This design was run with modified .lib files in place of the original ASAP7 PDK's. Gate delays, capacitances and power were changed (see the excerpt below), so these are not the results of the original ASAP7. The PDK's .lef, .gds and wire RC files are unchanged.

==> config.mk <==
export PLATFORM = asap7
export DESIGN_NAME = axi4_lite_booth_regbank_flat
export DESIGN_NICKNAME = d
export VERILOG_FILES = /design/src/rtl/axi4_lite_booth_regbank_if.sv /design/src/rtl/axi4_lite_booth_regbank.sv /design/src/flat_wrapper.sv
export SDC_FILE = /design/constraint.sdc
export NUM_CORES = 1
export LEC_CHECK = 0
export ABC_AREA = 1
export BC_NLDM_LIB_FILES = /design/modified/asap7sc7p5t_AO_RVT_FF_nldm_211120.lib /design/modified/asap7sc7p5t_INVBUF_RVT_FF_nldm_220122.lib /design/modified/asap7sc7p5t_OA_RVT_FF_nldm_211120.lib /design/modified/asap7sc7p5t_SIMPLE_RVT_FF_nldm_211120.lib /design/modified/asap7sc7p5t_SEQ_RVT_FF_nldm_220123.lib
export BUFFER_PORTS_ARGS = -buffer_cell BUFx2_ASAP7_75t_R
export CORE_UTILIZATION = 40
export CORNER = BC
export DETAILED_ROUTE_END_ITERATION = 16
export HOLD_SLACK_MARGIN = 12.0
export PLACE_DENSITY = 0.58
export RECOVER_POWER = 50
export REMOVE_ABC_BUFFERS = 1
export SYNTH_ARGS = -nofsm -noshare
export SYNTH_HDL_FRONTEND = slang
export SYNTH_SLANG_ARGS = --single-unit
export TNS_END_PERCENT = 20
==> constraint.sdc <==
# times in ps, capacitances in fF
create_clock -name s_axi_clock -period 470 [get_ports s_axi_clock]
set_input_delay 70.5 -clock s_axi_clock [delete_from_list [all_inputs] [get_ports s_axi_clock]]
set_output_delay 70.5 -clock s_axi_clock [all_outputs]
set_load 0.5 [all_outputs]
==> src/rtl/axi4_lite_booth_regbank_if.sv <==
// AXI4-Lite bus bundle for the Booth multiplier register bank.
// The master modport drives requests and the slave modport drives responses.
interface axi4_lite_booth_regbank_if #(
    parameter int AXI_DATA_WIDTH = 32,
    parameter int AXI_ADDR_WIDTH = 8
);
    logic [AXI_ADDR_WIDTH-1:0]   awaddr;
    logic [2:0]                  awprot;
    logic                        awvalid;
    logic                        awready;
    logic [AXI_DATA_WIDTH-1:0]   wdata;
    logic [AXI_DATA_WIDTH/8-1:0] wstrb;
    logic                        wvalid;
    logic                        wready;
    logic [1:0]                  bresp;
    logic                        bvalid;
    logic                        bready;
    logic [AXI_ADDR_WIDTH-1:0]   araddr;
    logic [2:0]                  arprot;
    logic                        arvalid;
    logic                        arready;
    logic [AXI_DATA_WIDTH-1:0]   rdata;
    logic [1:0]                  rresp;
    logic                        rvalid;
    logic                        rready;

    modport master (
        output awaddr, awprot, awvalid, wdata, wstrb, wvalid, bready,
               araddr, arprot, arvalid, rready,
        input  awready, wready, bresp, bvalid, arready, rdata, rresp, rvalid
    );

    modport slave (
        input  awaddr, awprot, awvalid, wdata, wstrb, wvalid, bready,
               araddr, arprot, arvalid, rready,
        output awready, wready, bresp, bvalid, arready, rdata, rresp, rvalid
    );
endinterface

==> src/rtl/axi4_lite_booth_regbank.sv <==
// AXI4-Lite register bank fronting a Booth multiplier: operands, start, status, results.
// Define AXI_LITE_SLVERR_EN to answer illegal accesses with SLVERR instead of OKAY.
module axi4_lite_booth_regbank #(
    parameter int AXI_DATA_WIDTH = 32,
    parameter int AXI_ADDR_WIDTH = 8,
    parameter int NUM_OPERANDS   = 2,
    parameter int NUM_RESULTS    = 2
) (
    input  logic                                   s_axi_clock,
    input  logic                                   s_axi_reset,
    axi4_lite_booth_regbank_if.slave               s_axi,
    output logic [NUM_OPERANDS*AXI_DATA_WIDTH-1:0] operand_data,
    output logic [NUM_OPERANDS-1:0]                operand_wr_en,
    output logic                                   start_pulse,
    input  logic [NUM_RESULTS*AXI_DATA_WIDTH-1:0]  result_data,
    input  logic                                   result_valid,
    input  logic                                   core_busy
);
    localparam int W     = AXI_DATA_WIDTH;
    localparam int NB    = AXI_DATA_WIDTH / 8;
    localparam int IDX_W = AXI_ADDR_WIDTH - 2;

    localparam logic [IDX_W-1:0] IDX_CTRL   = '0;
    localparam logic [IDX_W-1:0] IDX_STATUS = IDX_W'(1);
    localparam logic [1:0]       RESP_OKAY  = 2'b00;
`ifdef AXI_LITE_SLVERR_EN
    localparam logic [1:0]       RESP_SLVERR = 2'b10;
`endif

    typedef enum logic [1:0] {W_IDLE, W_ADDR_OK, W_DATA_OK, W_RESP} w_state_t;
    typedef enum logic {R_IDLE, R_DATA} r_state_t;

    w_state_t         w_state_q, w_state_d;
    r_state_t         r_state_q, r_state_d;
    logic             awready_q, awready_d;
    logic             wready_q, wready_d;
    logic             bvalid_q, bvalid_d;
    logic [1:0]       bresp_q, bresp_d;
    logic [IDX_W-1:0] aw_idx_q, aw_idx_d;
    logic [W-1:0]     wdata_q, wdata_d;
    logic [NB-1:0]    wstrb_q, wstrb_d;
    logic             arready_q, arready_d;
    logic             rvalid_q, rvalid_d;
    logic [1:0]       rresp_q, rresp_d;
    logic [W-1:0]     rdata_q, rdata_d;
    logic             rd_status_q, rd_status_d;
    logic             done_q, done_d;
    logic [W-1:0]     operand_q [NUM_OPERANDS];
    logic [W-1:0]     operand_d [NUM_OPERANDS];
    logic [W-1:0]     result_q [NUM_RESULTS];
    logic [W-1:0]     result_d [NUM_RESULTS];
    logic [NUM_OPERANDS-1:0] operand_wr_en_q, operand_wr_en_d;
    logic             start_pulse_q, start_pulse_d;

    logic             aw_hs, w_hs, ar_hs, do_write;
    logic [IDX_W-1:0] wr_idx, rd_idx;
    logic [W-1:0]     wr_data;
    logic [NB-1:0]    wr_strb;

    function automatic logic [W-1:0] apply_strb(input logic [W-1:0] old_v,
                                                 input logic [W-1:0] new_v,
                                                 input logic [NB-1:0] strb);
        logic [W-1:0] r;
        r = old_v;
        for (int b = 0; b < NB; b++) begin
            if (strb[b]) r[b*8 +: 8] = new_v[b*8 +: 8];
        end
        return r;
    endfunction

`ifdef AXI_LITE_SLVERR_EN
    function automatic logic is_operand(input logic [IDX_W-1:0] idx);
        logic hit;
        hit = 1'b0;
        for (int i = 0; i < NUM_OPERANDS; i++) begin
            if (idx == IDX_W'(2 + i)) hit = 1'b1;
        end
        return hit;
    endfunction

    function automatic logic is_result(input logic [IDX_W-1:0] idx);
        logic hit;
        hit = 1'b0;
        for (int j = 0; j < NUM_RESULTS; j++) begin
            if (idx == IDX_W'(6 + j)) hit = 1'b1;
        end
        return hit;
    endfunction
`endif

    assign aw_hs  = s_axi.awvalid & awready_q;
    assign w_hs   = s_axi.wvalid & wready_q;
    assign ar_hs  = s_axi.arvalid & arready_q;
    assign rd_idx = s_axi.araddr[AXI_ADDR_WIDTH-1:2];

    // Address/data come straight off the bus when that channel completes this cycle.
    assign wr_idx  = aw_hs ? s_axi.awaddr[AXI_ADDR_WIDTH-1:2] : aw_idx_q;
    assign wr_data = w_hs ? s_axi.wdata : wdata_q;
    assign wr_strb = w_hs ? s_axi.wstrb : wstrb_q;

    logic unused_bits;
    assign unused_bits = ^{s_axi.awprot, s_axi.arprot, s_axi.awaddr[1:0], s_axi.araddr[1:0]};

    always_comb begin
        w_state_d       = w_state_q;
        aw_idx_d        = aw_idx_q;
        wdata_d         = wdata_q;
        wstrb_d         = wstrb_q;
        bvalid_d        = bvalid_q;
        bresp_d         = bresp_q;
        operand_d       = operand_q;
        operand_wr_en_d = '0;
        start_pulse_d   = 1'b0;
        do_write        = 1'b0;

        case (w_state_q)
            W_IDLE: begin
                if (aw_hs && w_hs) do_write = 1'b1;
                else if (aw_hs)    w_state_d = W_ADDR_OK;
                else if (w_hs)     w_state_d = W_DATA_OK;
            end
            W_ADDR_OK: if (w_hs)  do_write = 1'b1;
            W_DATA_OK: if (aw_hs) do_write = 1'b1;
            W_RESP: begin
                if (s_axi.bready) begin
                    bvalid_d  = 1'b0;
                    w_state_d = W_IDLE;
                end
            end
            default: w_state_d = W_IDLE;
        endcase

        if (aw_hs) aw_idx_d = s_axi.awaddr[AXI_ADDR_WIDTH-1:2];
        if (w_hs) begin
            wdata_d = s_axi.wdata;
            wstrb_d = s_axi.wstrb;
        end

        if (do_write) begin
            w_state_d = W_RESP;
            bvalid_d  = 1'b1;
            bresp_d   = RESP_OKAY;
`ifdef AXI_LITE_SLVERR_EN
            if (!((wr_idx == IDX_CTRL) || is_operand(wr_idx))) bresp_d = RESP_SLVERR;
`endif
            if (wr_idx == IDX_CTRL) start_pulse_d = wr_strb[0] & wr_data[0];
            for (int i = 0; i < NUM_OPERANDS; i++) begin
                if (wr_idx == IDX_W'(2 + i)) begin
                    operand_d[i]       = apply_strb(operand_q[i], wr_data, wr_strb);
                    operand_wr_en_d[i] = 1'b1;
                end
            end
        end

        awready_d = (w_state_d == W_IDLE) || (w_state_d == W_DATA_OK);
        wready_d  = (w_state_d == W_IDLE) || (w_state_d == W_ADDR_OK);
    end

    always_comb begin
        r_state_d   = r_state_q;
        rvalid_d    = rvalid_q;
        rdata_d     = rdata_q;
        rresp_d     = rresp_q;
        rd_status_d = rd_status_q;
        done_d      = done_q;
        result_d    = result_q;

        case (r_state_q)
            R_IDLE: begin
                if (ar_hs) begin
                    r_state_d   = R_DATA;
                    rvalid_d    = 1'b1;
                    rd_status_d = (rd_idx == IDX_STATUS);
                    rdata_d     = '0;
                    rresp_d     = RESP_OKAY;
                    if (rd_idx == IDX_STATUS) rdata_d = {{(W-2){1'b0}}, done_q, core_busy};
                    for (int j = 0; j < NUM_RESULTS; j++) begin
                        if (rd_idx == IDX_W'(6 + j)) rdata_d = result_q[j];
                    end
`ifdef AXI_LITE_SLVERR_EN
                    if (!((rd_idx == IDX_STATUS) || is_result(rd_idx))) rresp_d = RESP_SLVERR;
`endif
                end
            end
            R_DATA: begin
                if (s_axi.rready) begin
                    r_state_d = R_IDLE;
                    rvalid_d  = 1'b0;
                    if (rd_status_q) done_d = 1'b0;
                end
            end
            default: r_state_d = R_IDLE;
        endcase

        // A capture in the same cycle as the clearing read must leave done set.
        if (result_valid) begin
            done_d = 1'b1;
            for (int j = 0; j < NUM_RESULTS; j++) result_d[j] = result_data[j*W +: W];
        end

        arready_d = (r_state_d == R_IDLE);
    end

    always_ff @(posedge s_axi_clock or negedge s_axi_reset) begin
        if (!s_axi_reset) begin
            w_state_q       <= W_IDLE;
            r_state_q       <= R_IDLE;
            awready_q       <= 1'b0;
            wready_q        <= 1'b0;
            bvalid_q        <= 1'b0;
            bresp_q         <= RESP_OKAY;
            aw_idx_q        <= '0;
            wdata_q         <= '0;
            wstrb_q         <= '0;
            arready_q       <= 1'b0;
            rvalid_q        <= 1'b0;
            rresp_q         <= RESP_OKAY;
            rdata_q         <= '0;
            rd_status_q     <= 1'b0;
            done_q          <= 1'b0;
            operand_wr_en_q <= '0;
            start_pulse_q   <= 1'b0;
            for (int i = 0; i < NUM_OPERANDS; i++) operand_q[i] <= '0;
            for (int j = 0; j < NUM_RESULTS; j++)  result_q[j]  <= '0;
        end else begin
            w_state_q       <= w_state_d;
            r_state_q       <= r_state_d;
            awready_q       <= awready_d;
            wready_q        <= wready_d;
            bvalid_q        <= bvalid_d;
            bresp_q         <= bresp_d;
            aw_idx_q        <= aw_idx_d;
            wdata_q         <= wdata_d;
            wstrb_q         <= wstrb_d;
            arready_q       <= arready_d;
            rvalid_q        <= rvalid_d;
            rresp_q         <= rresp_d;
            rdata_q         <= rdata_d;
            rd_status_q     <= rd_status_d;
            done_q          <= done_d;
            operand_wr_en_q <= operand_wr_en_d;
            start_pulse_q   <= start_pulse_d;
            operand_q       <= operand_d;
            result_q        <= result_d;
        end
    end

    assign s_axi.awready = awready_q;
    assign s_axi.wready  = wready_q;
    assign s_axi.bvalid  = bvalid_q;
    assign s_axi.bresp   = bresp_q;
    assign s_axi.arready = arready_q;
    assign s_axi.rvalid  = rvalid_q;
    assign s_axi.rresp   = rresp_q;
    assign s_axi.rdata   = rdata_q;
    assign operand_wr_en = operand_wr_en_q;
    assign start_pulse   = start_pulse_q;

    for (genvar i = 0; i < NUM_OPERANDS; i++) begin : g_operand
        assign operand_data[i*W +: W] = operand_q[i];
    end
endmodule

==> src/flat_wrapper.sv <==
// flat-port wrapper written by rule: the top's interface ports become plain ports
module axi4_lite_booth_regbank_flat 
#(
    parameter int AXI_DATA_WIDTH = 32,
    parameter int AXI_ADDR_WIDTH = 8,
    parameter int NUM_OPERANDS   = 2,
    parameter int NUM_RESULTS    = 2
)
  (s_axi_clock, s_axi_reset, operand_data, operand_wr_en, start_pulse, result_data, result_valid, core_busy, s_axi_awaddr, s_axi_awprot, s_axi_awvalid, s_axi_wdata, s_axi_wstrb, s_axi_wvalid, s_axi_bready, s_axi_araddr, s_axi_arprot, s_axi_arvalid, s_axi_rready, s_axi_awready, s_axi_wready, s_axi_bresp, s_axi_bvalid, s_axi_arready, s_axi_rdata, s_axi_rresp, s_axi_rvalid);
  axi4_lite_booth_regbank_if #(.AXI_DATA_WIDTH(AXI_DATA_WIDTH), .AXI_ADDR_WIDTH(AXI_ADDR_WIDTH)) s_axi_i ();
  input  logic s_axi_clock;
  input  logic s_axi_reset;
  output logic [NUM_OPERANDS*AXI_DATA_WIDTH-1:0] operand_data;
  output logic [NUM_OPERANDS-1:0] operand_wr_en;
  output logic start_pulse;
  input  logic [NUM_RESULTS*AXI_DATA_WIDTH-1:0] result_data;
  input  logic result_valid;
  input  logic core_busy;
  input wire logic [$bits(s_axi_i.awaddr)-1:0] s_axi_awaddr;
  input wire logic [$bits(s_axi_i.awprot)-1:0] s_axi_awprot;
  input wire logic [$bits(s_axi_i.awvalid)-1:0] s_axi_awvalid;
  input wire logic [$bits(s_axi_i.wdata)-1:0] s_axi_wdata;
  input wire logic [$bits(s_axi_i.wstrb)-1:0] s_axi_wstrb;
  input wire logic [$bits(s_axi_i.wvalid)-1:0] s_axi_wvalid;
  input wire logic [$bits(s_axi_i.bready)-1:0] s_axi_bready;
  input wire logic [$bits(s_axi_i.araddr)-1:0] s_axi_araddr;
  input wire logic [$bits(s_axi_i.arprot)-1:0] s_axi_arprot;
  input wire logic [$bits(s_axi_i.arvalid)-1:0] s_axi_arvalid;
  input wire logic [$bits(s_axi_i.rready)-1:0] s_axi_rready;
  output wire logic [$bits(s_axi_i.awready)-1:0] s_axi_awready;
  output wire logic [$bits(s_axi_i.wready)-1:0] s_axi_wready;
  output wire logic [$bits(s_axi_i.bresp)-1:0] s_axi_bresp;
  output wire logic [$bits(s_axi_i.bvalid)-1:0] s_axi_bvalid;
  output wire logic [$bits(s_axi_i.arready)-1:0] s_axi_arready;
  output wire logic [$bits(s_axi_i.rdata)-1:0] s_axi_rdata;
  output wire logic [$bits(s_axi_i.rresp)-1:0] s_axi_rresp;
  output wire logic [$bits(s_axi_i.rvalid)-1:0] s_axi_rvalid;
  assign s_axi_i.awaddr = s_axi_awaddr;
  assign s_axi_i.awprot = s_axi_awprot;
  assign s_axi_i.awvalid = s_axi_awvalid;
  assign s_axi_i.wdata = s_axi_wdata;
  assign s_axi_i.wstrb = s_axi_wstrb;
  assign s_axi_i.wvalid = s_axi_wvalid;
  assign s_axi_i.bready = s_axi_bready;
  assign s_axi_i.araddr = s_axi_araddr;
  assign s_axi_i.arprot = s_axi_arprot;
  assign s_axi_i.arvalid = s_axi_arvalid;
  assign s_axi_i.rready = s_axi_rready;
  assign s_axi_awready = s_axi_i.awready;
  assign s_axi_wready = s_axi_i.wready;
  assign s_axi_bresp = s_axi_i.bresp;
  assign s_axi_bvalid = s_axi_i.bvalid;
  assign s_axi_arready = s_axi_i.arready;
  assign s_axi_rdata = s_axi_i.rdata;
  assign s_axi_rresp = s_axi_i.rresp;
  assign s_axi_rvalid = s_axi_i.rvalid;
  axi4_lite_booth_regbank #(.AXI_DATA_WIDTH(AXI_DATA_WIDTH), .AXI_ADDR_WIDTH(AXI_ADDR_WIDTH), .NUM_OPERANDS(NUM_OPERANDS), .NUM_RESULTS(NUM_RESULTS)) u_core (.s_axi_clock(s_axi_clock), .s_axi_reset(s_axi_reset), .s_axi(s_axi_i), .operand_data(operand_data), .operand_wr_en(operand_wr_en), .start_pulse(start_pulse), .result_data(result_data), .result_valid(result_valid), .core_busy(core_busy));
endmodule
==> asap7_excerpts/config.mk <==
# Excerpt of asap7/config.mk
# A value set with ?= is a default, which the design's own settings replace.
export DONT_USE_CELLS          = *x1p*_ASAP7* *xp*_ASAP7*
export DONT_USE_CELLS          += SDF* ICG*
export IO_PLACER_H             ?= M4
export IO_PLACER_V             ?= M5
export PLACE_DENSITY ?= 0.60
export MIN_ROUTING_LAYER       ?= M2
export MIN_CLK_ROUTING_LAYER   ?= M4
export MAX_ROUTING_LAYER       ?= M7
==> asap7_excerpts/tech.lef <==
# Excerpt of asap7/lef/asap7_tech_1x_201209.lef
LAYER M1
  TYPE ROUTING ;
  DIRECTION VERTICAL ;
  PITCH 0.036 ;
  WIDTH 0.018 ;
END M1
LAYER M2
  TYPE ROUTING ;
  DIRECTION HORIZONTAL ;
  WIDTH 0.018 ;
  PITCH 0.045 0.036 ;
END M2
LAYER M3
  TYPE ROUTING ;
  DIRECTION VERTICAL ;
  PITCH 0.036 ;
  WIDTH 0.018 ;
END M3
LAYER M4
  TYPE ROUTING ;
  DIRECTION HORIZONTAL ;
  PITCH 0.048 ;
  WIDTH 0.024 ;
END M4
LAYER M5
  TYPE ROUTING ;
  DIRECTION VERTICAL ;
  PITCH 0.048 ;
  WIDTH 0.024 ;
END M5
LAYER M6
  TYPE ROUTING ;
  DIRECTION HORIZONTAL ;
  PITCH 0.064 ;
  WIDTH 0.032 ;
END M6
LAYER M7
  TYPE ROUTING ;
  DIRECTION VERTICAL ;
  PITCH 0.064 ;
  WIDTH 0.032 ;
  TYPE ROUTING ;
  DIRECTION VERTICAL ;
END M7
# Excerpt of asap7/lef/asap7sc7p5t_28_R_1x_220121a.lef
SITE asap7sc7p5t
  CLASS CORE ;
  SIZE 0.054 BY 0.270 ;
END asap7sc7p5t
==> asap7_excerpts/setRC.tcl <==
# Excerpt of asap7/setRC.tcl
# Resistance in kohm and capacitance in fF, per um of wire. Final timing uses extracted values instead.
set_layer_rc -layer M2 -resistance 4.62311E-02 -capacitance 1.84542E-01
set_layer_rc -layer M3 -resistance 3.63251E-02 -capacitance 1.53955E-01
set_layer_rc -layer M4 -resistance 2.03083E-02 -capacitance 1.89434E-01
set_layer_rc -layer M5 -resistance 1.93005E-02 -capacitance 1.71593E-01
set_layer_rc -layer M6 -resistance 1.18619E-02 -capacitance 1.76146E-01
set_layer_rc -layer M7 -resistance 1.25311E-02 -capacitance 1.47030E-01
set_wire_rc -signal -resistance 3.23151E-02 -capacitance 1.73323E-01
set_wire_rc -clock -resistance 5.13971E-02 -capacitance 1.44549E-01
==> asap7_excerpts/modified/cells.lib <==
/* modified .lib: these are not the original PDK's values */
/* An excerpt, not the whole library; the values are the modified ones that the flow read. It holds,
   for a selection of cell families, the type with the most total area after synthesis (run 1). It
   also covers part of the worst setup path after layout (run 1). Some of that path's arcs have
   their delay table, with only the index points near the path's slews and loads. The other tables
   are samples, cut to their first index points. All files have the units and conditions of the
   first. Everything else is left out. */
/* /design/modified/asap7sc7p5t_AO_RVT_FF_nldm_211120.lib (modified) */
library (asap7sc7p5t_AO_RVT_FF_nldm_211120) {
  delay_model : table_lookup;
  capacitive_load_unit (1,ff);
  leakage_power_unit : "1pW";
  time_unit : "1ps";
  voltage_unit : "1V";
  nom_voltage : 0.77;
  lu_table_template (delay_template_7x7_x1) {
    variable_1 : input_net_transition;
    variable_2 : total_output_net_capacitance;
  }
  cell (AO21x1_ASAP7_75t_R) {
    area : 0.08748;
    leakage_power () {
      value : 56.5904;
    }
    pin (Y) {
      direction : output;
      function : "(A1 * A2) + (B)";
      timing () {
        related_pin : "A1";
        timing_sense : positive_unate;
        timing_type : combinational;
        cell_rise (delay_template_7x7_x1) {
          index_1 ("5, 10");
          index_2 ("0.72, 1.44, 2.88");
          values ( \
            "20.4271, 24.1955, 30.9452", \
            "21.8816, 25.6561, 32.3969" \
          );
        }
      }
    }
    pin (A1) {
      direction : input;
      capacitance : 0.434006;
    }
    pin (A2) {
      direction : input;
      capacitance : 0.443921;
    }
    pin (B) {
      direction : input;
      capacitance : 0.444124;
    }
  }
}
/* /design/modified/asap7sc7p5t_INVBUF_RVT_FF_nldm_220122.lib (modified) */
library (asap7sc7p5t_INVBUF_RVT_FF_nldm_211120) {
  lu_table_template (delay_template_7x7_x1) {
    variable_1 : input_net_transition;
    variable_2 : total_output_net_capacitance;
  }
  cell (BUFx2_ASAP7_75t_R) {
    area : 0.0729;
    leakage_power () {
      value : 88.7182;
    }
    pin (Y) {
      direction : output;
      function : "A";
      timing () {
        related_pin : "A";
        timing_sense : positive_unate;
        timing_type : combinational;
        cell_rise (delay_template_7x7_x1) {
          index_1 ("5, 10");
          index_2 ("1.44, 2.88");
          values ( \
            "15.1429, 17.872", \
            "16.9625, 19.6846" \
          );
        }
      }
    }
    pin (A) {
      direction : input;
      capacitance : 0.582812;
    }
  }
  cell (INVx1_ASAP7_75t_R) {
    area : 0.04374;
    leakage_power () {
      value : 26.4191;
    }
    pin (Y) {
      direction : output;
      function : "!A";
      timing () {
        related_pin : "A";
        timing_sense : negative_unate;
        timing_type : combinational;
        cell_fall (delay_template_7x7_x1) {
          index_1 ("160, 320");
          index_2 ("2.88, 5.76, 11.52");
          values ( \
            "53.6601, 80.2265, 121.517", \
            "66.9363, 103.221, 158.468" \
          );
        }
      }
    }
    pin (A) {
      direction : input;
      capacitance : 0.45809;
    }
  }
}
/* /design/modified/asap7sc7p5t_OA_RVT_FF_nldm_211120.lib (modified) */
library (asap7sc7p5t_OA_RVT_FF_nldm_211120) {
  lu_table_template (delay_template_7x7_x1) {
    variable_1 : input_net_transition;
    variable_2 : total_output_net_capacitance;
  }
  cell (OAI21x1_ASAP7_75t_R) {
    area : 0.11664;
    leakage_power () {
      value : 86.0801;
    }
    pin (Y) {
      direction : output;
      function : "(!A1 * !A2) + (!B)";
      timing () {
        related_pin : "A1";
        timing_sense : negative_unate;
        timing_type : combinational;
        cell_rise (delay_template_7x7_x1) {
          index_1 ("5, 10");
          index_2 ("0.72, 1.44");
          values ( \
            "9.22516, 11.5434", \
            "11.0467, 13.3286" \
          );
        }
      }
    }
    pin (A1) {
      direction : input;
      capacitance : 1.07811;
    }
    pin (A2) {
      direction : input;
      capacitance : 0.93866;
    }
    pin (B) {
      direction : input;
      capacitance : 1.19963;
    }
  }
}
/* /design/modified/asap7sc7p5t_SIMPLE_RVT_FF_nldm_211120.lib (modified) */
library (asap7sc7p5t_SIMPLE_RVT_FF_nldm_250407) {
  lu_table_template (delay_template_7x7) {
    variable_1 : input_net_transition;
    variable_2 : total_output_net_capacitance;
  }
  power_lut_template (power_template_7x7) {
    variable_1 : input_transition_time;
    variable_2 : total_output_net_capacitance;
  }
  cell (AND3x1_ASAP7_75t_R) {
    area : 0.08748;
    cell_leakage_power : 40.6238;
    leakage_power () {
      value : 40.6238;
    }
    pin (Y) {
      direction : output;
      function : "(A * B * C)";
      timing () {
        related_pin : "A";
        timing_sense : positive_unate;
        timing_type : combinational;
        cell_rise (delay_template_7x7) {
          index_1 ("5, 10, 20");
          index_2 ("0.72, 1.44");
          values ( \
            "26.7774, 31.1295", \
            "28.9122, 33.24", \
            "33.1438, 37.4943" \
          );
        }
      }
    }
    pin (A) {
      direction : input;
      capacitance : 0.54879;
    }
    pin (B) {
      direction : input;
      capacitance : 0.514455;
    }
    pin (C) {
      direction : input;
      capacitance : 0.54215;
    }
  }
  cell (NAND2x1_ASAP7_75t_R) {
    area : 0.08748;
    cell_leakage_power : 81.0553;
    leakage_power () {
      value : 81.0553;
    }
    pin (Y) {
      direction : output;
      function : "(!A) + (!B)";
      internal_power () {
        related_pin : "B";
        rise_power (power_template_7x7) {
          index_1 ("5, 10");
          index_2 ("0.72, 1.44, 2.88");
          values ( \
            "0.414387, 0.453059, 0.488443", \
            "0.377946, 0.411498, 0.450523" \
          );
        }
      }
    }
    pin (A) {
      direction : input;
      capacitance : 0.992662;
    }
    pin (B) {
      direction : input;
      capacitance : 0.994106;
    }
  }
  cell (NAND3x1_ASAP7_75t_R) {
    area : 0.16038;
    pin (Y) {
      direction : output;
      function : "(!A) + (!B) + (!C)";
      timing () {
        related_pin : "C";
        timing_sense : negative_unate;
        timing_type : combinational;
        cell_rise (delay_template_7x7) {
          index_1 ("20, 40");
          index_2 ("11.52, 23.04, 46.08");
          values ( \
            "41.5286, 69.5831, 125.544", \
            "48.0002, 76.0771, 132.053" \
          );
        }
      }
    }
    pin (A) {
      direction : input;
      capacitance : 1.30703;
    }
    pin (B) {
      direction : input;
      capacitance : 1.2714;
    }
    pin (C) {
      direction : input;
      capacitance : 1.22674;
    }
  }
  cell (NOR2x1_ASAP7_75t_R) {
    area : 0.08748;
    cell_leakage_power : 33.9459;
    leakage_power () {
      value : 33.9459;
    }
    pin (Y) {
      direction : output;
      function : "(!A * !B)";
      timing () {
        related_pin : "B";
        timing_sense : negative_unate;
        timing_type : combinational;
        cell_rise (delay_template_7x7) {
          index_1 ("5, 10, 20");
          index_2 ("0.72, 1.44");
          values ( \
            "6.80927, 9.04633", \
            "8.37985, 10.7503", \
            "10.3954, 13.5688" \
          );
        }
      }
      internal_power () {
        related_pin : "B";
        rise_power (power_template_7x7) {
          index_1 ("5, 10, 20");
          index_2 ("0.72, 1.44, 2.88");
          values ( \
            "0.932443, 0.953992, 0.971323", \
            "0.908485, 0.926355, 0.949906", \
            "0.904251, 0.913318, 0.928338" \
          );
        }
      }
    }
    pin (A) {
      direction : input;
      capacitance : 0.904235;
    }
    pin (B) {
      direction : input;
      capacitance : 0.916478;
    }
  }
  cell (OR4x1_ASAP7_75t_R) {
    area : 0.10206;
    cell_leakage_power : 42.3399;
    leakage_power () {
      value : 42.3399;
    }
    pin (Y) {
      direction : output;
      function : "(A) + (B) + (C) + (D)";
      timing () {
        related_pin : "A";
        timing_sense : positive_unate;
        timing_type : combinational;
        cell_rise (delay_template_7x7) {
          index_1 ("5, 10, 20");
          index_2 ("0.72, 1.44, 2.88");
          values ( \
            "9.76703, 11.7837, 15.5657", \
            "11.1626, 13.1816, 16.9747", \
            "13.0863, 15.1456, 18.971" \
          );
        }
      }
    }
    pin (A) {
      direction : input;
      capacitance : 0.610945;
    }
    pin (B) {
      direction : input;
      capacitance : 0.57069;
    }
    pin (C) {
      direction : input;
      capacitance : 0.569471;
    }
    pin (D) {
      direction : input;
      capacitance : 0.586312;
    }
  }
  cell (TIEHIx1_ASAP7_75t_R) {
    area : 0.04374;
    cell_leakage_power : 0.830252;
    leakage_power () {
      value : 0.830252;
    }
    pin (H) {
      direction : output;
      function : "1";
    }
  }
}
/* /design/modified/asap7sc7p5t_SEQ_RVT_FF_nldm_220123.lib (modified) */
library (asap7sc7p5t_SEQ_RVT_FF_nldm_220123) {
  lu_table_template (delay_template_7x7) {
    variable_1 : input_net_transition;
    variable_2 : total_output_net_capacitance;
  }
  power_lut_template (passive_power_template_7x1) {
    variable_1 : input_transition_time;
  }
  cell (DFFASRHQNx1_ASAP7_75t_R) {
    area : 0.37908;
    leakage_power () {
      value : 209.738;
    }
    pin (QN) {
      direction : output;
      function : "IQN";
      timing () {
        related_pin : "CLK";
        timing_sense : non_unate;
        timing_type : rising_edge;
        cell_fall (delay_template_7x7) {
          index_1 ("10, 20, 40");
          index_2 ("2.88, 5.76");
          values ( \
            "47.3286, 56.7664", \
            "50.0771, 59.5154", \
            "54.132, 63.5779" \
          );
        }
      }
    }
    pin (CLK) {
      direction : input;
      capacitance : 0.4629;
      internal_power () {
        when : "(!D * !RESETN * !SETN * !QN)";
        rise_power (passive_power_template_7x1) {
          index_1 ("5, 10, 20");
          values ( \
            "0.42816, 0.421965, 0.415964" \
          );
        }
      }
    }
    pin (D) {
      direction : input;
      capacitance : 0.573555;
    }
    pin (RESETN) {
      direction : input;
      capacitance : 0.738676;
    }
    pin (SETN) {
      direction : input;
      capacitance : 1.0713;
    }
    ff (IQN,IQNN) {
      clear : "!SETN";
      clocked_on : "CLK";
      next_state : "!D";
      preset : "!RESETN";
    }
  }
}
Results with the modified .lib:
The excerpt's cells in the synthesized netlist (run 1)
- cells by type (cell type ; number ; total area (um2)):
    DFFASRHQNx1 ; 215 ; 81.502
    NAND2x1 ; 226 ; 19.770
    NAND3x1 ; 76 ; 12.189
    NOR2x1 ; 108 ; 9.448
    AO21x1 ; 99 ; 8.661
    INVx1 ; 161 ; 7.042
    BUFx2 ; 67 ; 4.884
    OAI21x1 ; 36 ; 4.199
    OR4x1 ; 5 ; 0.510
    AND3x1 ; 1 ; 0.087
    TIEHIx1 ; 1 ; 0.044
    other types (17) ; 95 ; 13.807
    all cells ; 1090 ; 162.144

Cell delays on the worst setup path of the routed design (run 1)
Loads are pin plus wire capacitance. Wire resistance can move a delay away from a plain table lookup.
- path type: register -> register
- clock arrival at the launching flip-flop: 88.6 ps
- arc by arc (cell type ; pins ; edges ; wire delay to the input (ps) ; input transition (ps) ; fanout ; load capacitance (fF) ; cell delay (ps) ; output arrival (ps)):
    DFFASRHQNx1 ; CLK to QN ; rise to fall ; 0.0 ; 13.9 ; 3 ; 3.14 ; 49.1 ; 137.7
    NAND3x1 ; C to Y ; fall to rise ; 0.4 ; 28.2 ; 44 ; 50.68 ; 121.5 ; 259.5
    INVx1 ; A to Y ; rise to fall ; 10.7 ; 319.9 ; 4 ; 4.52 ; 87.4 ; 357.6
    NAND2x1 ; A to Y ; fall to rise ; 0.3 ; 136.1 ; 1 ; 1.03 ; 28.8 ; 386.7
    NOR2x1 ; A to Y ; rise to fall ; 0.1 ; 29.3 ; 1 ; 0.96 ; 14.9 ; 401.7
    NOR2x1 ; B to Y ; fall to rise ; 0.0 ; 15.6 ; 1 ; 0.81 ; 9.9 ; 411.5
- arrival time: 411.6 ps
- required time: 546.5 ps
- slack: 134.9 ps

Results with the modified .lib:
==> key figures, run 1 <==
Logic synthesis
  • Distinct cells, synth: 28
  • Avg Inst Size Synth: 0.149 sq um
  • Main flop type after synthesis: DFFASRHQNx1
  • Count leader, synth: NAND2x1
  • Post-synth ARST share: 100%
  • Synth top area share: 50.3%
  • Largest cells by area after synthesis: DFFASRHQNx1, NAND2x1, NAND3x1, NOR2x1, AO21x1
  • Post-Synthesis Cell Area: 162 sq um
  • Post-synth top area cell: DFFASRHQNx1
  • Register area share after synthesis: 50.3%
  • #FFs+latches synth: 215
  • Yosys Warn Count: 1
  • Commonest cells post-synth: NAND2x1, DFFASRHQNx1, INVx1
  • Syn Inst Count: 1090

Min path
  • Tightest Hold Check Type: primary input to register
  • Worst Hold End: u_core.wdata_q[17]
  • Hold path startpoint: s_axi_wdata[17]
  • Hold path depth: 2

Clock tree
  • Post-CTS Setup Bufs: 0
  • CTS Hold Bufs: 79
  • CTS Buffer Depth: 3
  • CTS tree: built
  • Clk root buf: BUFx4
  • Worst-Skew Late Latency: 89 ps
  • Total CTS buffers: 26
  • Clk sinks: 215
  • CTS resizes: 0
  • H-tree levels: 1
  • Clk slew on worst S/H paths: 15 ps

Route
  • Via count: 10812
  • Post-route M2 wirelength: 1360 um
  • 1st-iter DRT viols: 196
  • M4 wire length: 294 um
  • Vias/cell: 6.11
  • Highest metal used: M5
  • Residual DRC: 0
  • M3 wire length: 1640 um
  • Final antenna-violating net count: 0
  • 1st-pass router iterations: 4
  • Drt total wl: 3440 um
  • Avg WL per Cell: 1.94 um

Floorplan
  • Die area: 490 sq um
  • Die Y: 22.1 um
  • I/O pin cnt: 239
  • # rows: 74
  • Die Wd: 22.1 um
  • Initial Util: 40.4%
  • Core area: 401 sq um

Timing
  • FMAX: 2980 MHz
  • Clock Skew: 7.00 ps
  • Final hold violations: 0
  • Worst setup margin: 135 ps
  • Slew Limit Fails: 41
  • Final setup viols: 0
  • Period minus WS final: 335 ps
  • Setup tns final: 0 ps
  • Pin slew with the least headroom to its limit: 331 ps
  • RSZ-0062 raised after global routing: no
  • Worst rel slew slack: -3.50%
  • Final Cycle Share: 71.3%

Critical path
  • Most frequent CP cell: NOR2x1
  • R2R cell count: 5
  • Kind of critical path: register to register
  • WP data arrival: 412 ps
  • R2r startpoint: u_core.r_state_q
  • Crit path largest cell delay: 122 ps
  • Crit-path cells: NAND3x1 -> INVx1 -> NAND2x1 -> NOR2x1 -> NOR2x1
  • FF-to-FF End: u_core.s_axi.rdata[1]
  • CP max FO: 44
  • Delay-heaviest family, CP: simple AND/OR/NAND/NOR gates
  • Worst Path Required: 547 ps
  • Crit path buffers/inverters: 1
  • Startpoint Class: register
  • Crit-path slowest cell: NAND3x1
  • Flop-to-flop setup slack: 135 ps
  • Worst setup EP type: register

GRT
  • Grt total ovfl: 0
  • Vias in the first global route: 9891
  • Wire length of the first global-routing pass: 5280 um
  • Tot GR Track Use: 8.38%
  • Largest net degree at the start of global routing: 117

Final layout
  • Number of nets in the layout: 1735
  • Layout cell share with drive strength beyond 1: 28.5%
  • Post-layout util: 50.0%
  • Synth-to-layout area growth: 23.7%
  • N_diodes: 0
  • Fin cells: 1771
  • Filler instances: 2137

Pwr
  • Logic gate share of total power: 37.3%
  • Sequential power share: 37.1%
  • PwrDens: 14500 nW/um^2
  • Static Leakage: 96.7 nW
  • Switching Fraction: 29.5%
  • Int Pwr: 0.00205 W
  • Total net switching power: 0.000860 W
  • Clock power frac: 25.7%
  • Maximum vdd drop: 3450 uV

Placement
  • Post-DP HPWL: 2320 um
  • Number of buffer cells added on primary ports: 224
  • Pre-CTS setup slack: 130 ps
  • RePlAce Congestion: 0.532
  • Placed Instances: 1602

Outcome
  • Failing checks: max-capacitance violations, max-slew violations
  • Status: complete, but fails checks

Run
  • Max-cap viol count: 1
final cells by class:
cell class              instances  area, sq um  area share (%)
flip-flops and latches        215         81.5            40.6
multi-input cells             623         65.1            32.5
well taps                     148         4.32            2.15
repair buffers                355         26.0            13.0
inverters                     164         7.26            3.62
clock inverters                11        0.583           0.291
tie cells                     219         9.58            4.78
clock buffers                  36         6.20            3.09
placed cells by master (no fill, tap or decap), types with 10 or more instances in the layout:
cell type	n
OA21x2	34
BUFx8	31
BUFx2	350
NAND2x2	13
NOR2x1	108
DFFASRHQNx1	215
TIEHIx1	215
AO21x1	99
NAND2x1	227
INVx1	171
OAI21x1	36
NAND3x1	76
NAND3x2	10
state kept, by name, indices dropped and copies added, names as in the netlist:
register and count:
u_core.wdata_q 32, u_core.aw_idx_q 6, u_core.w_state_q 2, u_core.s_axi.awready 1
u_core.s_axi.rdata 32, u_core.wstrb_q 4, u_core.s_axi.wready 1, u_core.s_axi.rvalid 1
u_core.operand_wr_en 2, u_core.operand_data 64, u_core.r_state_q 1, u_core.done_q 1
u_core.start_pulse 1, u_core.result_q 64, u_core.rd_status_q 1, u_core.s_axi.arready 1
u_core.s_axi.bvalid 1
cell families (layout without fill, tap and decap cells):
kind of cell	after synthesis	count (layout)	share of synthesized area, %
other cells	2	219	0.0540
compound gates	170	170	10.1
flops	215	215	50.3
buf+inv	250	566	9.50
simple gates	453	453	30.0
power groups by stage:
stage	logic (W)	registers, W	clock network, W
2_1_floorplan	0.000814	0.00109	0
3_3_place_gp	0.00106	0.00110	0
3_5_place_dp	0.00106	0.00110	0
4_1_cts	0.00108	0.00108	0.000756
5_1_grt	0.00114	0.00109	0.000782
6_report	0.00109	0.00108	0.000747
layer usage:
metal  track usage (%)  vias to the layer above
M4                2.47                      156
M2                20.0                     6009
M5                2.23                        0
M6                   0                        0
M1                   -                     4105
M3                16.6                      542
M7                   0                        -
worst max path at each step:
stage,from,endpoint,slack (ps),cells after the start
floorplan,s_axi_wvalid,u_core.operand_data[0],37,6
global placement,s_axi_awvalid,u_core.operand_data[18],135,9
detailed placement,s_axi_awvalid,u_core.operand_data[20],130,9
CTS,u_core.s_axi.awready,u_core.operand_data[20],159,9
global route,u_core.s_axi.arready,u_core.s_axi.rdata[1],118,6
finish,u_core.r_state_q,u_core.s_axi.rdata[1],135,5
stage by stage:
step	instance area (sq um)	hold WS, ps	total power [W]
floorplan	164	36.3	0.00190
global placement	185	37.8	0.00215
detailed placement	185	38.0	0.00216
CTS	198	12.0	0.00292
global route	201	12.0	0.00301
finish	201	17.8	0.00291
No activity file was read; power rests on OpenSTA's default activity.
==> run 2: changes to the inputs <==
- PLACE_DENSITY: 0.58 -> 0.6
- clock period: 470 -> 270 ps (I/O delays scaled with it)
Results with the modified .lib:
==> key figures, run 2 (synthesis results as in run 1) <==
Route
  • Final antenna-violating net count: 0
  • 1st-iter DRT viols: 175
  • Post-route M2 wirelength: 1390 um
  • Vias/cell: 5.89
  • Drt total wl: 3630 um
  • 1st-pass router iterations: 4
  • M3 wire length: 1750 um
  • Residual DRC: 0
  • Avg WL per Cell: 1.80 um
  • Via count: 11867
  • M4 wire length: 345 um

Clock tree
  • Clk sinks: 215
  • CTS tree: built
  • Total CTS buffers: 26
  • Clk root buf: BUFx4
  • Clk slew on worst S/H paths: 14 ps
  • Worst-Skew Late Latency: 89 ps
  • CTS Buffer Depth: 3
  • H-tree levels: 1

Timing
  • Final Cycle Share: 95.8%
  • Pin slew with the least headroom to its limit: 267 ps
  • Slew Limit Fails: 0
  • Worst setup margin: 11.2 ps
  • Setup tns final: 0 ps
  • Worst rel slew slack: 16.6%
  • RSZ-0062 raised after global routing: no
  • Final hold violations: 0
  • WHS: 17.5 ps
  • Final setup viols: 0
  • Period minus WS final: 259 ps
  • Clock Skew: 6.86 ps
  • FMAX: 3860 MHz

Final layout
  • Number of nets in the layout: 1981
  • Most common cell after layout, fill and taps aside: BUFx2
  • Post-layout util: 54.8%
  • Commonest cells after routing, fill and taps aside: BUFx2, NAND2x1, DFFASRHQNx1, TIEHIx1, INVx1
  • N_diodes: 0
  • Synth-to-layout area growth: 35.8%
  • Layout cell share with drive strength beyond 1: 38.2%
  • Fin cells: 2014

Critical path
  • Delay-heaviest family, CP: buffers and inverters
  • Crit path largest cell delay: 51 ps
  • FF-to-FF End: u_core.operand_data[55]
  • Kind of critical path: register to register
  • Flop-to-flop setup slack: 11 ps
  • R2r startpoint: u_core.s_axi.awready
  • Startpoint Class: register
  • WP data arrival: 340 ps
  • Worst Path Required: 351 ps
  • Crit-path cells: INVx6 -> BUFx3 -> NAND3x2 -> NAND2x1 -> BUFx2 -> NOR2x2 -> NAND2x2 -> NOR2x2 -> BUFx6f -> NAND3x1 -> NAND2x1
  • Crit path buffers/inverters: 4
  • R2R cell count: 11
  • Crit-path slowest cell: DFFASRHQNx1
  • CP max FO: 11
  • Worst setup EP type: register

Placement
  • Number of buffer cells added on primary ports: 224
  • RePlAce Congestion: 0.549
  • Placed Instances: 1626
  • Post-DP HPWL: 2460 um
  • Pre-CTS setup slack: 6.09 ps

Pwr
  • Static Leakage: 111 nW
  • Maximum vdd drop: 6730 uV
  • PwrDens: 24700 nW/um^2

GRT
  • Vias in the first global route: 11456
  • Wire length of the first global-routing pass: 5720 um
  • Tot GR Track Use: 9.02%
  • Largest net degree at the start of global routing: 64
  • Grt total ovfl: 0

Min path
  • Worst Hold End: u_core.result_q[17]
  • Hold path startpoint: result_data[49]
  • Hold path depth: 5
  • Tightest Hold Check Type: primary input to register

Floorplan
  • Die Y: 22.1 um
  • Initial Util: 40.4%
  • Die area: 490 sq um
  • # rows: 74
  • Die Wd: 22.1 um
  • I/O pin cnt: 239
  • Core area: 401 sq um

Run
  • Max-cap viol count: 0

Outcome
  • Status: finished, final reports clean
-- run 2: final cells by class --
class | instances | area [sq um]
multi-input combinational | 623 | 65.3
inverter | 164 | 7.29
clock buffer | 37 | 6.49
tie | 219 | 9.58
sequential | 215 | 81.5
clock inverter | 7 | 0.583
timing repair buffer | 601 | 45.1
fill | 2140 | 181
tap | 148 | 4.32
-- run 2: what timing repair did --
action                                  in CTS  in global routing
hold buffers                               324                 14
setup buffers                                0                  6
hold endpoints to repair                   244                 14
endpoints found under the setup margin       0                  1
-- run 2: per-layer routing --
layer | vias up | track usage, % | share of wire, %
M5 | 2 | 2.15 | 3.8
M4 | 163 | 2.64 | 9.5
M3 | 592 | 18.3 | 48
M6 | 0 | 0 | 0
M2 | 6518 | 21.2 | 38
M1 | 4592 | - | -
M7 | - | 0 | 0
-- run 2: through the flow --
step | power (W) | area, sq um
2_1_floorplan | 0.00331 | 164
5_1_grt | 0.00560 | 220
3_5_place_dp | 0.00383 | 188
6_report | 0.00543 | 220
4_1_cts | 0.00542 | 219
3_3_place_gp | 0.00382 | 188
-- run 2: power breakdown --
group | internal [W] | switching (W) | leakage (nW)
Sequential | 0.00177 | 0.000115 | 26.1
Clock | 0.000927 | 0.000421 | 6.01
Combinational | 0.00117 | 0.00103 | 78.6
Total | 0.00387 | 0.00156 | 111
-- run 2: worst reg2reg max path: stages (launching register included) --
cell         delay (ps)
DFFASRHQNx1          51
INVx6                17
BUFx3                34
NAND3x2              10
NAND2x1               9
BUFx2                19
NOR2x2               11
NAND2x2              15
NOR2x2               30
BUFx6f               35
NAND3x1              14
NAND2x1               7
-- run 2: how the worst max path moves through the flow --
stage | endpoint | slack [ps] | cells past startpoint | from
after CTS | u_core.operand_data[0] | 10 | 9 | u_core.s_axi.awready
after floorplan | u_core.operand_data[0] | -133 | 6 | s_axi_wvalid
after global placement | u_core.operand_data[0] | 7 | 10 | s_axi_awvalid
after global routing | u_core.operand_data[44] | 0.7 | 11 | u_core.s_axi.awready
final | u_core.operand_data[55] | 11 | 11 | u_core.s_axi.awready
after detailed placement | u_core.operand_data[0] | 6 | 10 | s_axi_awvalid
==> run 3: changes to the inputs <==
- CTS_BUF_LIST: not set -> BUFx8_ASAP7_75t_R BUFx16f_ASAP7_75t_R
- PLACE_DENSITY: 0.6 -> 0.58
- clock period: 270 -> 240 ps (I/O delays scaled with it)
Results with the modified .lib:
==> key figures, run 3 (synthesis results as in run 1) <==
Timing
  • FMAX: 4360 MHz
  • Pin slew with the least headroom to its limit: 187 ps
  • Final hold violations: 0
  • Slew Limit Fails: 0
  • Final Cycle Share: 95.5%
  • Period minus WS final: 229 ps
  • Clock Skew: 4.56 ps
  • WHS: 16.0 ps
  • Final setup viols: 0
  • Worst rel slew slack: 41.6%
  • Setup tns final: 0 ps

Critical path
  • Critical Path Source: u_core.s_axi.awready
  • Worst Path Required: 299 ps
  • Most frequent CP cell: NAND2x1
  • Crit-path cells: INVx6 -> BUFx12f -> NAND3x1 -> NAND2x1 -> NAND2x1 -> NOR2x2 -> BUFx3 -> NAND3x2 -> NAND2x1 -> NAND2x1
  • Worst setup EP type: register
  • Crit path largest cell delay: 50 ps
  • Startpoint Class: register
  • WP data arrival: 288 ps
  • Kind of critical path: register to register
  • CP max FO: 11
  • R2r startpoint: u_core.s_axi.awready
  • Crit-path slowest cell: DFFASRHQNx1

GRT
  • Tot GR Track Use: 8.91%
  • Grt total ovfl: 0
  • Largest net degree at the start of global routing: 49
  • Vias in the first global route: 11372
  • Wire length of the first global-routing pass: 5670 um

Pwr
  • Static Leakage: 109 nW
  • Maximum vdd drop: 7380 uV
  • PwrDens: 27600 nW/um^2

Floorplan
  • I/O pin cnt: 239
  • Die Y: 22.1 um
  • Die area: 490 sq um
  • # rows: 74
  • Core area: 401 sq um
  • Initial Util: 40.4%
  • Die Wd: 22.1 um

Final layout
  • Commonest cells after routing, fill and taps aside: BUFx2, NAND2x1, DFFASRHQNx1, TIEHIx1, INVx1
  • Most common cell after layout, fill and taps aside: BUFx2
  • Layout cell share with drive strength beyond 1: 37.0%
  • Number of nets in the layout: 1946
  • Filler instances: 2158
  • N_diodes: 0
  • Final Cell Area: 218 sq um
  • Synth-to-layout area growth: 34.4%

Route
  • M3 wire length: 1730 um
  • 1st-pass router iterations: 3
  • Via count: 11596
  • Avg WL per Cell: 1.80 um
  • M4 wire length: 307 um
  • Drt total wl: 3580 um
  • 1st-iter DRT viols: 171
  • Vias/cell: 5.85
  • Highest metal used: M5
  • Final antenna-violating net count: 0
  • Post-route M2 wirelength: 1400 um
  • Residual DRC: 0

Placement
  • Post-DP HPWL: 2470 um
  • Post-DP Area: 189 sq um
  • RePlAce Congestion: 0.537
  • Number of buffer cells added on primary ports: 224

Outcome
  • Status: finished, final reports clean

Min path
  • Hold path startpoint: s_axi_wdata[7]
  • Tightest Hold Check Type: primary input to register

Clock tree
  • CTS tree: built
  • Total CTS buffers: 26
  • Clk sinks: 215
  • CTS Buffer Depth: 3
  • Clk slew on worst S/H paths: 14 ps
  • H-tree levels: 1
  • Worst-Skew Late Latency: 75 ps
  • Clk root buf: BUFx8

Run
  • Max-cap viol count: 0
run 3: changes by cell type in the layout (fill, tap and decap cells not counted), sizes merged:
cell,before,now
BUF,638,601
INV,170,175
CKINVDC,1,0
NAND2,240,241
run 3: final cells by class:
| class | count | area [sq um] | area share, % |
|---|---|---|---|
| flip-flops and latches | 215 | 81.5 | 37.4 |
| multi-input cells | 624 | 65.5 | 30.1 |
| repair buffers | 565 | 42.8 | 19.6 |
| tie cells | 219 | 9.58 | 4.40 |
| inverters | 164 | 7.30 | 3.35 |
| clock buffers | 36 | 6.30 | 2.89 |
| well taps | 148 | 4.32 | 1.98 |
| clock inverters | 11 | 0.612 | 0.281 |
run 3: repair_timing:
action                     4_1_cts  5_1_grt
hold buffers                   296        5
gates resized for setup          1        5
hold endpoints to repair       194        6
pin swaps                        0        3
gates cloned                     0        1
setup endpoints to repair        1       23
setup buffers                    0        1
run 3: where the power goes:
part / leakage, nW / internal [W] / switching (W) / total (W)
logic: 77.5 / 0.00127 / 0.00114 / 0.00242
clock network: 5.85 / 0.00100 / 0.000474 / 0.00147
registers: 26.1 / 0.00199 / 0.000128 / 0.00212
run 3: per-layer routing:
metal / vias to the layer above / GRT usage [%]
M7: - / 0
M6: 0 / 0
M5: 0 / 2.11
M4: 157 / 2.58
M3: 568 / 18.3
M2: 6345 / 20.7
M1: 4526 / -
run 3: stage by stage:
stage | power [W] | setup slack (ps) | std cells | utilization, %
finish | 0.00601 | 10.9 | 1982 | 54.3
detailed placement | 0.00434 | 6.46 | 1632 | 47.1
global placement | 0.00433 | 9.62 | 1632 | 47.1
CTS | 0.00602 | 5.38 | 1975 | 54.2
floorplan | 0.00373 | -161 | 1221 | -
global route | 0.00620 | -0.241 | 1982 | 54.3
run 3: path summary, 6_finish.rpt:
path | to | slack, ps | cells after the start
max in group asynchronous | u_core.aw_idx_q[4] | 138 | 4
min in group asynchronous | u_core.operand_data[7] | 33 | 4
hold / removal | u_core.wdata_q[7] | 16 | 3
setup reg to reg | u_core.operand_data[60] | 11 | 10
setup / recovery | u_core.operand_data[60] | 11 | 10
hold reg to reg | u_core.s_axi.bvalid | 38 | 1
run 3: critical path: cells and delay by family, from the launching register on:
kind	cells	cell delay (ps)
simple gates	7	90
buf+inv	3	69
flops	1	50
